$ cat src/rtl/mmio_resp.sv
// Bus responder for the SLC3 CPU memory side: decodes each access to either a small MMIO
// register bank (switches, hex, LEDs, countdown timer) or external SRAM with fixed wait states.
module mmio_resp #(
    parameter logic [15:0] MMIO_BASE   = 16'hFFF0,
    parameter int unsigned WAIT_STATES = 2
) (
    input  logic        clk,
    input  logic        reset,
    input  logic        req,
    input  logic        we,
    input  logic [15:0] addr,
    input  logic [15:0] wdata,
    output logic [15:0] rdata,
    output logic        ready,
    input  logic [15:0] sw_i,
    output logic [15:0] hex_o,
    output logic [15:0] led_o,
    output logic        tmr_irq,
    output logic        sram_ce,
    output logic        sram_we,
    output logic [15:0] sram_addr,
    output logic [15:0] sram_wdata,
    input  logic [15:0] sram_rdata
);

    localparam logic [3:0] WAIT_INIT = 4'(WAIT_STATES - 1);

    localparam logic [15:0] ADDR_SW   = 16'hFFFF;
    localparam logic [15:0] ADDR_HEX  = 16'hFFFE;
    localparam logic [15:0] ADDR_LED  = 16'hFFFD;
    localparam logic [15:0] ADDR_TCNT = 16'hFFFC;
    localparam logic [15:0] ADDR_TCTL = 16'hFFFB;

    typedef enum logic [1:0] {StIdle, StWait, StResp} state_e;

    state_e      r_state, w_state_next;
    logic [3:0]  r_wcnt;
    logic        r_we;
    logic [15:0] r_rdata, r_hex, r_led, r_tcnt;
    logic        r_ten, r_texp;
    logic [15:0] r_sw_meta, r_sw_sync;
    logic        r_sram_ce, r_sram_we;
    logic [15:0] r_sram_addr, r_sram_wdata;

    logic        w_accept, w_is_mmio, w_mmio_wr, w_mmio_rd, w_sram_start, w_sram_done;
    logic        w_wr_hex, w_wr_led, w_wr_tcnt, w_wr_tctl;
    logic        w_tmr_dec, w_tmr_expire;
    logic [15:0] w_mmio_rdata;

    assign w_accept     = (r_state == StIdle) && req;
    assign w_is_mmio    = (addr >= MMIO_BASE);
    assign w_mmio_wr    = w_accept && w_is_mmio && we;
    assign w_mmio_rd    = w_accept && w_is_mmio && !we;
    assign w_sram_start = w_accept && !w_is_mmio;
    assign w_sram_done  = (r_state == StWait) && (r_wcnt == 4'd0);

    assign w_wr_hex  = w_mmio_wr && (addr == ADDR_HEX);
    assign w_wr_led  = w_mmio_wr && (addr == ADDR_LED);
    assign w_wr_tcnt = w_mmio_wr && (addr == ADDR_TCNT);
    assign w_wr_tctl = w_mmio_wr && (addr == ADDR_TCTL);

    // A TCNT write overrides the decrement, so it also suppresses the expiry it would cause.
    assign w_tmr_dec    = r_ten && (r_tcnt != 16'd0);
    assign w_tmr_expire = w_tmr_dec && (r_tcnt == 16'd1) && !w_wr_tcnt;

    always_comb begin
        w_mmio_rdata = 16'h0000;
        case (addr)
            ADDR_SW:   w_mmio_rdata = r_sw_sync;
            ADDR_HEX:  w_mmio_rdata = r_hex;
            ADDR_LED:  w_mmio_rdata = r_led;
            ADDR_TCNT: w_mmio_rdata = r_tcnt;
            ADDR_TCTL: w_mmio_rdata = {14'd0, r_texp, r_ten};
            default:   w_mmio_rdata = 16'h0000;
        endcase
    end

    always_comb begin
        w_state_next = r_state;
        case (r_state)
            StIdle:  if (req) w_state_next = w_is_mmio ? StResp : StWait;
            StWait:  if (r_wcnt == 4'd0) w_state_next = StResp;
            StResp:  w_state_next = StIdle;
            default: w_state_next = StIdle;
        endcase
    end

    always_ff @(posedge clk or negedge reset) begin
        if (!reset) r_state <= StIdle;
        else        r_state <= w_state_next;
    end

    always_ff @(posedge clk or negedge reset) begin
        if (!reset) begin
            r_wcnt       <= 4'd0;
            r_we         <= 1'b0;
            r_rdata      <= 16'h0000;
            r_sram_ce    <= 1'b0;
            r_sram_we    <= 1'b0;
            r_sram_addr  <= 16'h0000;
            r_sram_wdata <= 16'h0000;
        end else begin
            if (w_mmio_rd) r_rdata <= w_mmio_rdata;
            if (w_sram_start) begin
                r_wcnt       <= WAIT_INIT;
                r_we         <= we;
                r_sram_ce    <= 1'b1;
                r_sram_we    <= we;
                r_sram_addr  <= addr;
                r_sram_wdata <= wdata;
            end else if (w_sram_done) begin
                if (!r_we) r_rdata <= sram_rdata;
                r_sram_ce <= 1'b0;
                r_sram_we <= 1'b0;
            end else if (r_state == StWait) begin
                r_wcnt <= r_wcnt - 4'd1;
            end
        end
    end

    always_ff @(posedge clk or negedge reset) begin
        if (!reset) begin
            r_hex     <= 16'h0000;
            r_led     <= 16'h0000;
            r_tcnt    <= 16'h0000;
            r_ten     <= 1'b0;
            r_texp    <= 1'b0;
            r_sw_meta <= 16'h0000;
            r_sw_sync <= 16'h0000;
        end else begin
            r_sw_meta <= sw_i;
            r_sw_sync <= r_sw_meta;
            if (w_wr_hex) r_hex <= wdata;
            if (w_wr_led) r_led <= wdata;
            if (w_wr_tcnt)      r_tcnt <= wdata;
            else if (w_tmr_dec) r_tcnt <= r_tcnt - 16'd1;
            if (w_wr_tctl) r_ten <= wdata[0];
            // Expiry beats a simultaneous write-1-to-clear.
            if (w_tmr_expire)                r_texp <= 1'b1;
            else if (w_wr_tctl && wdata[1]) r_texp <= 1'b0;
        end
    end

    assign ready      = (r_state == StResp);
    assign rdata      = r_rdata;
    assign hex_o      = r_hex;
    assign led_o      = r_led;
    assign tmr_irq    = r_texp;
    assign sram_ce    = r_sram_ce;
    assign sram_we    = r_sram_we;
    assign sram_addr  = r_sram_addr;
    assign sram_wdata = r_sram_wdata;

endmodule

$ cat config.mk
export PLATFORM = asap7
export DESIGN_NAME = mmio_resp
export DESIGN_NICKNAME = d
export VERILOG_FILES = /design/src/rtl/mmio_resp.sv
export SDC_FILE = /design/constraint.sdc
export NUM_CORES = 1
export LEC_CHECK = 0
export BUFFER_PORTS_ARGS = -buffer_cell BUFx2_ASAP7_75t_R
export CAP_MARGIN = 20
export CORE_ASPECT_RATIO = 0.7
export CORE_MARGIN = 1
export CORE_UTILIZATION = 51
export CORNER = TC
export CTS_CLUSTER_DIAMETER = 25
export DETAILED_ROUTE_END_ITERATION = 8
export PLACE_DENSITY_LB_ADDON = 0.25
export SLEW_MARGIN = 20
export SYNTH_ARGS = -nofsm -noshare
export SYNTH_HDL_FRONTEND = slang
export SYNTH_SLANG_ARGS = --single-unit
$ cat constraint.sdc
# times in ps, capacitances in fF
create_clock -name clk -period 290 [get_ports clk]
set_input_delay 58 -clock clk [delete_from_list [all_inputs] [get_ports clk]]
set_output_delay 58 -clock clk [all_outputs]
set_load 10 [all_outputs]
==> results of run 1 <==
## flip-flops by register name, indices dropped and copies added, names as in the netlist, 4 cells and up
name        count
sram_wdata     16
r_sw_sync      16
rdata          16
r_wcnt          4
sram_addr      16
hex_o          16
r_sw_meta      16
led_o          16
r_tcnt         16
## power by group through the flow
stage	registers, µW	clock network, µW	logic, µW
after floorplan	693	0	724
after global placement	691	0	927
after detailed placement	692	0	930
after CTS	681	530	944
after global routing	687	551	982
final	681	530	952
## path summary, 6_finish.rpt
path | from | endpoint | depth (start not counted)
min in group asynchronous | reset | r_wcnt[1]$_DFFE_PN0P_ | 3
max reg2reg | r_tcnt[9]$_DFFE_PN0P_ | r_tcnt[2]$_DFFE_PN0P_ | 6
min reg2reg | r_sw_meta[0]$_DFF_PN0_ | r_sw_sync[0]$_DFF_PN0_ | 1
max | r_state[0]$_DFFE_PN0P_ | ready | 4
max in group asynchronous | reset | r_tcnt[7]$_DFFE_PN0P_ | 4
min | sw_i[10] | r_sw_meta[10]$_DFF_PN0_ | 3
## metrics by stage
stage / worst slack, ps / hold slack [ps] / setup TNS [ps] / cells
2_1_floorplan: 3.54 / 36.8 / 0 / 835
6_report: 2.84 / 4.16 / 0 / 1166
4_1_cts: 2.90 / 2.16 / 0 / 1151
3_5_place_dp: -17.0 / 46.9 / -669 / 1084
3_3_place_gp: -8.96 / 46.8 / -315 / 1084
5_1_grt: -6.65 / 0.495 / -6.65 / 1166
## metal layers
metal / share of wire [%] / routed length (µm)
M6: 0 / 0
M3: 43 / 1080
M5: 3.3 / 84
M7: 0 / 0
M2: 34 / 866
M4: 19 / 491
## cells in the mapped netlist
cell type / instances / area [µm²]
DFFASRHQNx1: 139 / 52.7
INVx1: 137 / 5.99
AND3x1: 85 / 7.44
AO21x1: 82 / 7.17
OR3x1: 58 / 5.07
BUFx2: 25 / 1.82
AND5x1: 20 / 2.33
OR4x1: 19 / 1.94
NOR2x1: 18 / 1.57
AO22x1: 15 / 1.97
BUFx3: 15 / 1.31
AND4x1: 12 / 1.22
OA21x2: 11 / 1.12
NAND2x1: 9 / 0.787
AND2x2: 8 / 0.700
XNOR2x2: 7 / 1.12
NAND3x1: 5 / 0.802
NAND2x2: 4 / 0.583
XOR2x2: 4 / 0.642
AOI21x1: 3 / 0.350
OAI21x1: 3 / 0.350
OR5x1: 3 / 0.350
AND5x2: 2 / 0.583
OA211x2: 2 / 0.233
AND2x4: 1 / 0.146
AND3x2: 1 / 0.102
AND4x2: 1 / 0.117
AO211x2: 1 / 0.233
AO21x2: 1 / 0.102
AOI211x1: 1 / 0.175
AOI221x1: 1 / 0.204
AOI22x1: 1 / 0.146
BUFx6f: 1 / 0.146
OR2x2: 1 / 0.0875
TIEHIx1: 1 / 0.0437
## critical path: cells and delay by family (launching register included)
kind | cells | cell delay [ps]
buf+inv | 3 | 63
flops | 1 | 62
simple gates | 1 | 12
## timing repair
| action | in CTS | in global routing |
|---|---|---|
| hold buffers | 35 | 14 |
| gates resized for setup | 3 | 2 |
| setup buffers | 0 | 1 |
| hold endpoints to repair | 48 | 17 |
| endpoints found under the setup margin | 1 | 1 |
## cells in the final DEF (no fill, tap or decap), types with 2 or more instances in the layout
master | synthesis | final
NAND2x1 | 9 | 9
AO21x1 | 82 | 82
BUFx6f | 1 | 9
XNOR2x2 | 7 | 7
DFFASRHQNx1 | 139 | 139
TIEHIx1 | 1 | 139
AND3x1 | 85 | 85
OA211x2 | 2 | 2
BUFx2 | 25 | 198
OAI21x1 | 3 | 3
INVx5 | 0 | 3
INVx1 | 137 | 136
INVx6 | 0 | 6
AO22x1 | 15 | 15
BUFx4 | 0 | 2
NOR2x1 | 18 | 18
NAND2x2 | 4 | 4
OR5x1 | 3 | 3
XOR2x2 | 4 | 4
AND5x1 | 20 | 20
AOI21x1 | 3 | 3
INVx3 | 0 | 6
BUFx3 | 15 | 46
AND4x1 | 12 | 12
NAND3x1 | 5 | 5
OR4x1 | 19 | 19
AND2x2 | 8 | 8
AND5x2 | 2 | 2
OA21x2 | 11 | 11
OR3x1 | 58 | 58
BUFx10 | 0 | 16
## cell type report
cell class	instances	area, µm²	share of cell area [%]
multi-input cells	379	37.7	29.0
tie cells	139	6.08	4.69
flip-flops and latches	139	52.7	40.6
repair buffers	254	19.9	15.3
clock buffers	17	3.37	2.60
clock inverters	15	1.46	1.12
inverters	137	6.02	4.64
well taps	86	2.51	1.93
## logic make-up after synthesis
group | synth area share, %
buf+inv | 9.30
flops | 52.9
compound gates | 12.1
xor+xnor | 1.77
simple gates | 23.9
other cells | 0.0439
==> impl_metrics.toml, run 1 <==
[sta]
hold_viol_final = 0
period_needed_ps = 287
skew_ps = 10.5
slew_violations = 0
tightest_slew_ps = 120
rsz0062_at_grt = "yes"
period_share_pct = 99.0
fmax_mhz = 3480
slew_headroom_pct = 62.5
setup_viol = 0

[yosys]
syn_inst = 697
yosysUniqueCellTypes = 35
ys_warn_count = 1
netlist_area_um2 = 99.7
syn_avg_cell_area_um2 = 0.143
ys_seq_elements = 139
ys_seq_area_share_pct = 52.9

[power]
p_per_area_mw_per_mm2 = 16700
swShare_pct = 44.3
p_switching_uw = 957
power.leakage_uw = 0.0985
total_power_uw = 2160
combPwrFrac_pct = 44.0
clkPwrFrac_pct = 24.5
intPower_uw = 1210
irDropWorstVdd_v = 0.0147
p_seq_share_pct = 31.5

[global_route]
overflow = 0
use_m4_pct = 5.55
first_global_vias = 7203
gr-usage-m3_pct = 20.1
m2_usage_pct = 30.7
grt.busiest_layer = "M2"
grt_pass1_wl_um = 3810
grt_usage_pct = 11.9
grt_max_degree = 62

[job]
drv_cap = 0

[placement]
place_area_um2 = 121
gp_congestion = 0.595
hpwl_um = 1880
port_buffers = 151

[drt]
routed_wirelength_um = 2530
drc = 0
viasPerCell = 7.07
drtAntennaViolNets = 0
wire_per_inst_um = 2.17
vias = 8242
dr.pass1.iters = 4
drtIter0Drc = 302

[cts]
cts_tree = "done"
clkLatencyLatePin_ps = 90
cts_sinks = 139
htree_levels = 4
numCtsBuffers = 17
clkSlewWorstSetupHoldPaths_ps = 18
clock-root-buffer = "BUFx4"
clock_path_buffers = 2

[setup_path]
crit_chain = "BUFx3 -> INVx3 -> NOR2x1 -> BUFx6f"
crit_fanout = 4
slowest_delay_ps = 62
crit_required_ps = 232
arrival_ps = 229
crit_slowest_cell = "DFFASRHQNx1"
cp-end-kind = "primary output"
critPathLaunchType = "flop"
worstSetupPathType = "reg2out"
r2r_setup_slack_ps = 6

[layout]
fin_area_um2 = 130
insertedDiodeCount = 0
area_growth_pct = 30.1
nets = 1135
drive_gt1_share_pct = 30.6
fin_util_pct = 67.1
nFillCells = 1064

[floorplan]
std_cell_rows = 43
dieWidth_um = 18.7
initial_utilization_pct = 51.6
die-area_um2 = 256
die_h_um = 13.7
io_pins = 152
core_um2 = 193

[outcome]
run_status = "completed"

[hold_path]
hold_class = "in2reg"
No activity file was read; power rests on OpenSTA's default activity.
==> run 2: changes to the inputs <==
==> constraint.sdc (replaced) <==
# times in ps, capacitances in fF
create_clock -name clk -period 290 [get_ports clk]
set_input_delay 29 -clock clk [delete_from_list [all_inputs] [get_ports clk]]
set_output_delay 29 -clock clk [all_outputs]
set_load 10 [all_outputs]
==> impl_metrics.toml, run 2 (synthesis gave the netlist of run 1 again) <==
[power]
p_per_area_mw_per_mm2 = 16200
clkPwrFrac_pct = 25.0
swShare_pct = 42.3
intPower_uw = 1270
power.leakage_uw = 0.104
irDropWorstVdd_v = 0.0150
p_switching_uw = 933
p_seq_share_pct = 30.9
total_power_uw = 2210
combPwrFrac_pct = 44.1

[setup_path]
cp-end-kind = "flop"
ff2ff_path_depth = 5
arrival_ps = 357
crit_required_ps = 365
worstSetupPathType = "reg2reg"
slowest_delay_ps = 59
crit_start = "r_state[1]$_DFFE_PN0P_"
crit_chain = "AND3x1 -> AND5x2 -> BUFx3 -> NAND2x2 -> OA21x2"
crit_slowest_cell = "DFFASRHQNx1"
critPathLaunchType = "flop"
reg2reg_from = "r_state[1]$_DFFE_PN0P_"
crit_fanout = 16

[sta]
tightest_slew_ps = 217
hold_viol_final = 0
fin_setup_tns_ps = 0
skew_ps = 5.56
fmax_mhz = 3550
rsz0062_at_grt = "no"
slew_headroom_pct = 32.1
setup_viol = 0
period_share_pct = 97.2
period_needed_ps = 282
holdWs_ps = 1.90
slew_violations = 0

[drt]
dr.pass1.iters = 4
routed_wirelength_um = 2660
drtAntennaViolNets = 0
wire_per_inst_um = 2.12
drtIter0Drc = 241
viasPerCell = 6.83
drc = 0
vias = 8564

[hold_path]
hp-start = "sram_rdata[0]"
min_path_cells = 5
hold_class = "in2reg"

[placement]
port_buffers = 151
hpwl_um = 1860
gp_congestion = 0.595

[cts]
clkLatencyLatePin_ps = 85
numCtsBuffers = 17
cts_setup_buffers = 0
clock_path_buffers = 2
cts_sinks = 139
clock-root-buffer = "BUFx4"
htree_levels = 4
cts_tree = "done"
clkSlewWorstSetupHoldPaths_ps = 16
cts_resized = 0

[layout]
nFillCells = 986
nets = 1223
layout_commonest_cell = "BUFx2"
mostFrequentLayoutCells = "BUFx2, DFFASRHQNx1, TIEHIx1, INVx1, AND3x1"
area_growth_pct = 36.6
regArea_um2 = 52.7
insertedDiodeCount = 0
multi_input_area_um2 = 37.7
drive_gt1_share_pct = 35.8

[global_route]
grt_max_degree = 54
overflow = 0
grt_usage_pct = 12.6
first_global_vias = 7668
grt_pass1_wl_um = 4040

[outcome]
run_status = "completed"

[floorplan]
die-area_um2 = 256
core_um2 = 193
initial_utilization_pct = 51.6
dieWidth_um = 18.7
io_pins = 152
die_h_um = 13.7
std_cell_rows = 43

[job]
drv_cap = 0
## run 2: area by class of cell
type | count | share of cell area (%)
well taps | 86 | 1.84
clock buffers | 24 | 3.27
clock inverters | 8 | 0.503
inverters | 137 | 4.40
multi-input cells | 379 | 27.7
repair buffers | 342 | 19.1
flip-flops and latches | 139 | 38.7
tie cells | 139 | 4.47
## run 2: layer usage
metal,global-route usage [%],vias to the layer above,routed length (µm)
M1,-,3131,-
M7,0,-,0
M6,0,0,0
M3,23.0,865,1210
M4,5.27,111,484
M2,31.3,4457,880
M5,3.11,0,89
## run 2: worst paths after layout
| path | endpoint | slack (ps) |
|---|---|---|
| min in group asynchronous | r_wcnt[1]$_DFFE_PN0P_ | 16 |
| worst min register to register | r_sw_sync[11]$_DFF_PN0_ | 42 |
| max in group asynchronous | r_sw_sync[6]$_DFF_PN0_ | 174 |
| worst min-delay path | rdata[0]$_DFF_PN0_ | 2 |
| worst max-delay path | led_o[3]$_DFFE_PN0P_ | 8 |
| worst max register to register | led_o[3]$_DFFE_PN0P_ | 8 |
## run 2: worst max-delay path: cells and delay by family (launching register included)
kind / cells / cell delay (ps)
AO/OA/AOI/OAI: 1 / 37
buffers and inverters: 1 / 37
flip-flops: 1 / 59
AND/OR/NAND/NOR: 3 / 134
## run 2: per-stage QoR
| step | instance area [µm²] | instances | setup WS (ps) | util (%) |
|---|---|---|---|---|
| CTS | 136 | 1249 | 12.7 | 70.3 |
| floorplan | 106 | 835 | 3.54 | - |
| global placement | 120 | 1078 | 13.4 | 62.4 |
| detailed placement | 120 | 1078 | 11.7 | 62.4 |
| global route | 136 | 1254 | 0.872 | 70.5 |
| finish | 136 | 1254 | 8.18 | 70.5 |
## run 2: power groups by stage
stage	logic (µW)	registers [µW]	clock network, µW
2_1_floorplan	724	693	0
4_1_cts	967	681	553
3_5_place_dp	933	691	0
3_3_place_gp	931	689	0
5_1_grt	1010	687	572
6_report	973	681	551
## run 2: timing repair
action | CTS | global route
setup endpoints to repair | 0 | 1
hold buffers | 139 | 5
endpoints found under the hold margin | 165 | 7
==> run 3: changes to the inputs <==
Settings changed: ABC_AREA set to 1, CORE_UTILIZATION 51 to 52.
==> impl_metrics.toml, run 3 <==
[sta]
tightest_slew_ps = 170
slew_headroom_pct = 46.9
period_share_pct = 98.8
fmax_mhz = 3490
period_needed_ps = 287
hold_viol_final = 0
rsz0062_at_grt = "yes"
holdWs_ps = 3.33
skew_ps = 5.65
setup_viol = 0
slew_violations = 0

[layout]
drive_gt1_share_pct = 37.4
mostFrequentLayoutCells = "BUFx2, INVx1, DFFASRHQNx1, TIEHIx1, NOR2x1"
nets = 1372
multi_input_area_um2 = 50.4
nFillCells = 1090
layout_commonest_cell = "BUFx2"
regArea_um2 = 52.7
insertedDiodeCount = 0
area_growth_pct = 36.5

[cts]
numCtsBuffers = 17
cts_sinks = 139
htree_levels = 4
clock_path_buffers = 2
clock-root-buffer = "BUFx4"
cts_tree = "done"
clkSlewWorstSetupHoldPaths_ps = 16
clkLatencyLatePin_ps = 85

[floorplan]
io_pins = 152
die-area_um2 = 280
initial_utilization_pct = 52.8
core_um2 = 213
die_h_um = 14.3
std_cell_rows = 45
dieWidth_um = 19.6

[global_route]
grt_max_degree = 45
grt_usage_pct = 12.4
grt_pass1_wl_um = 4370
overflow = 0
first_global_vias = 8422

[yosys]
ys_async_sr_fraction_pct = 100
ys_seq_area_share_pct = 46.8
synth_top_cell_by_area = "DFFASRHQNx1"
synth_most_common_cell = "INVx1"
ys_top_cells_by_count = "INVx1, DFFASRHQNx1, NOR2x1, AO21x1, NAND3x1"
yosysUniqueCellTypes = 29
ys_warn_count = 1
ys_seq_elements = 139
syn_inst = 791
netlist_area_um2 = 112
yosysTopAreaCellShare_pct = 46.8
synth_ff_type = "DFFASRHQNx1"
syn_avg_cell_area_um2 = 0.142
ys_top_cells_by_area = "DFFASRHQNx1, NOR2x1, NAND3x1"

[drt]
drc = 0
routed_wirelength_um = 2830
wl_m2_um = 1000
wire_per_inst_um = 2.01
dr.pass1.iters = 4
drtAntennaViolNets = 0
dr_wl_m3_um = 1300
viasPerCell = 6.42
wl_m4_um = 448
vias = 9029
drtIter0Drc = 281

[placement]
port_buffers = 151
gp_congestion = 0.588
hpwl_um = 1920

[setup_path]
arrival_ps = 350
crit_required_ps = 353
critPathLaunchType = "flop"
cp-end-kind = "flop"
crit_fanout = 7
crit_chain = "NAND2x1 -> NOR2x1 -> NAND2x2 -> NOR3x1 -> AOI21x1 -> INVx3 -> NAND2x2 -> OAI21x1 -> NAND2x1"
crit_slowest_cell = "DFFASRHQNx1"
slowest_delay_ps = 66
worstSetupPathType = "reg2reg"

[hold_path]
hold_class = "in2async"

[power]
intPower_uw = 1370
p_seq_share_pct = 31.7
p_switching_uw = 1020
swShare_pct = 42.8
clkPwrFrac_pct = 23.5
irDropWorstVdd_v = 0.00565
combPwrFrac_pct = 44.7
p_per_area_mw_per_mm2 = 15500
total_power_uw = 2390
power.leakage_uw = 0.120

[job]
drv_cap = 0

[outcome]
run_status = "completed"
-- run 3: kinds of logic (layout without fill, tap and decap cells) --
logic type	Yosys count	in the layout	synth area share [%]
buffers and inverters	182	569	8.33
AO/OA/AOI/OAI	147	147	13.3
AND/OR/NAND/NOR	313	313	30.2
XOR/XNOR	9	9	1.28
flip-flops	139	139	46.8
other	1	139	0.0389
-- run 3: per-stage QoR --
step,setup TNS [ps],std cells,worst slack [ps],area [µm²],utilization (%)
after global routing,-17.5,1406,-3.73,154,72.0
after CTS,0,1400,1.34,153,71.8
after floorplan,-118,929,-17.2,119,-
after detailed placement,0,1178,1.20,134,62.8
after global placement,0,1178,6.61,134,62.8
final,0,1406,3.38,154,72.0
-- run 3: layout make-up --
class,count,area share (%)
flip-flops and latches,139,34.3
multi-input cells,469,32.8
repair buffers,392,19.7
inverters,146,4.20
tie cells,139,3.96
clock buffers,24,2.91
well taps,90,1.71
clock inverters,7,0.427
-- run 3: routing by layer --
metal	global-route usage (%)	up-vias	share of wire [%]
M7	0	-	0
M6	0	0	0
M5	2.73	0	2.8
M4	5.57	81	16
M3	23.2	678	46
M2	29.9	4932	35
M1	-	3338	-
-- run 3: what timing repair did --
action,CTS,global route
setup buffers,1,3
hold endpoints to repair,150,3
pin swaps,0,6
gates resized for setup,0,3
endpoints found under the setup margin,2,32
hold buffers,190,3
-- run 3: path summary, 6_finish.rpt --
kind / start / endpoint / cells past startpoint / slack (ps)
worst min register to register: r_sw_meta[12]$_DFF_PN0_ / r_sw_sync[12]$_DFF_PN0_ / 1 / 42
worst max-delay path: r_tcnt[5]$_DFFE_PN0P_ / r_tcnt[0]$_DFFE_PN0P_ / 9 / 3
min in group clk: addr[14] / sram_addr[14]$_DFFE_PN0P_ / 4 / 6
max in group asynchronous: reset / r_tcnt[10]$_DFFE_PN0P_ / 4 / 207
worst max register to register: r_tcnt[5]$_DFFE_PN0P_ / r_tcnt[0]$_DFFE_PN0P_ / 9 / 3
worst min-delay path: reset / r_tcnt[15]$_DFFE_PN0P_ / 4 / 3
-- run 3: power groups by stage --
stage	combinational, µW	clock [µW]	sequential, µW
after floorplan	777	0	758
after global placement	974	0	766
after detailed placement	981	0	765
after CTS	1050	565	756
after global routing	1100	584	763
final	1070	562	757
-- run 3: worst max-delay path, delay by kind of cell, from the launching register on --
kind	cells	cell delay [ps]
buf+inv	1	16
compound gates	2	48
simple gates	6	132
flops	1	66
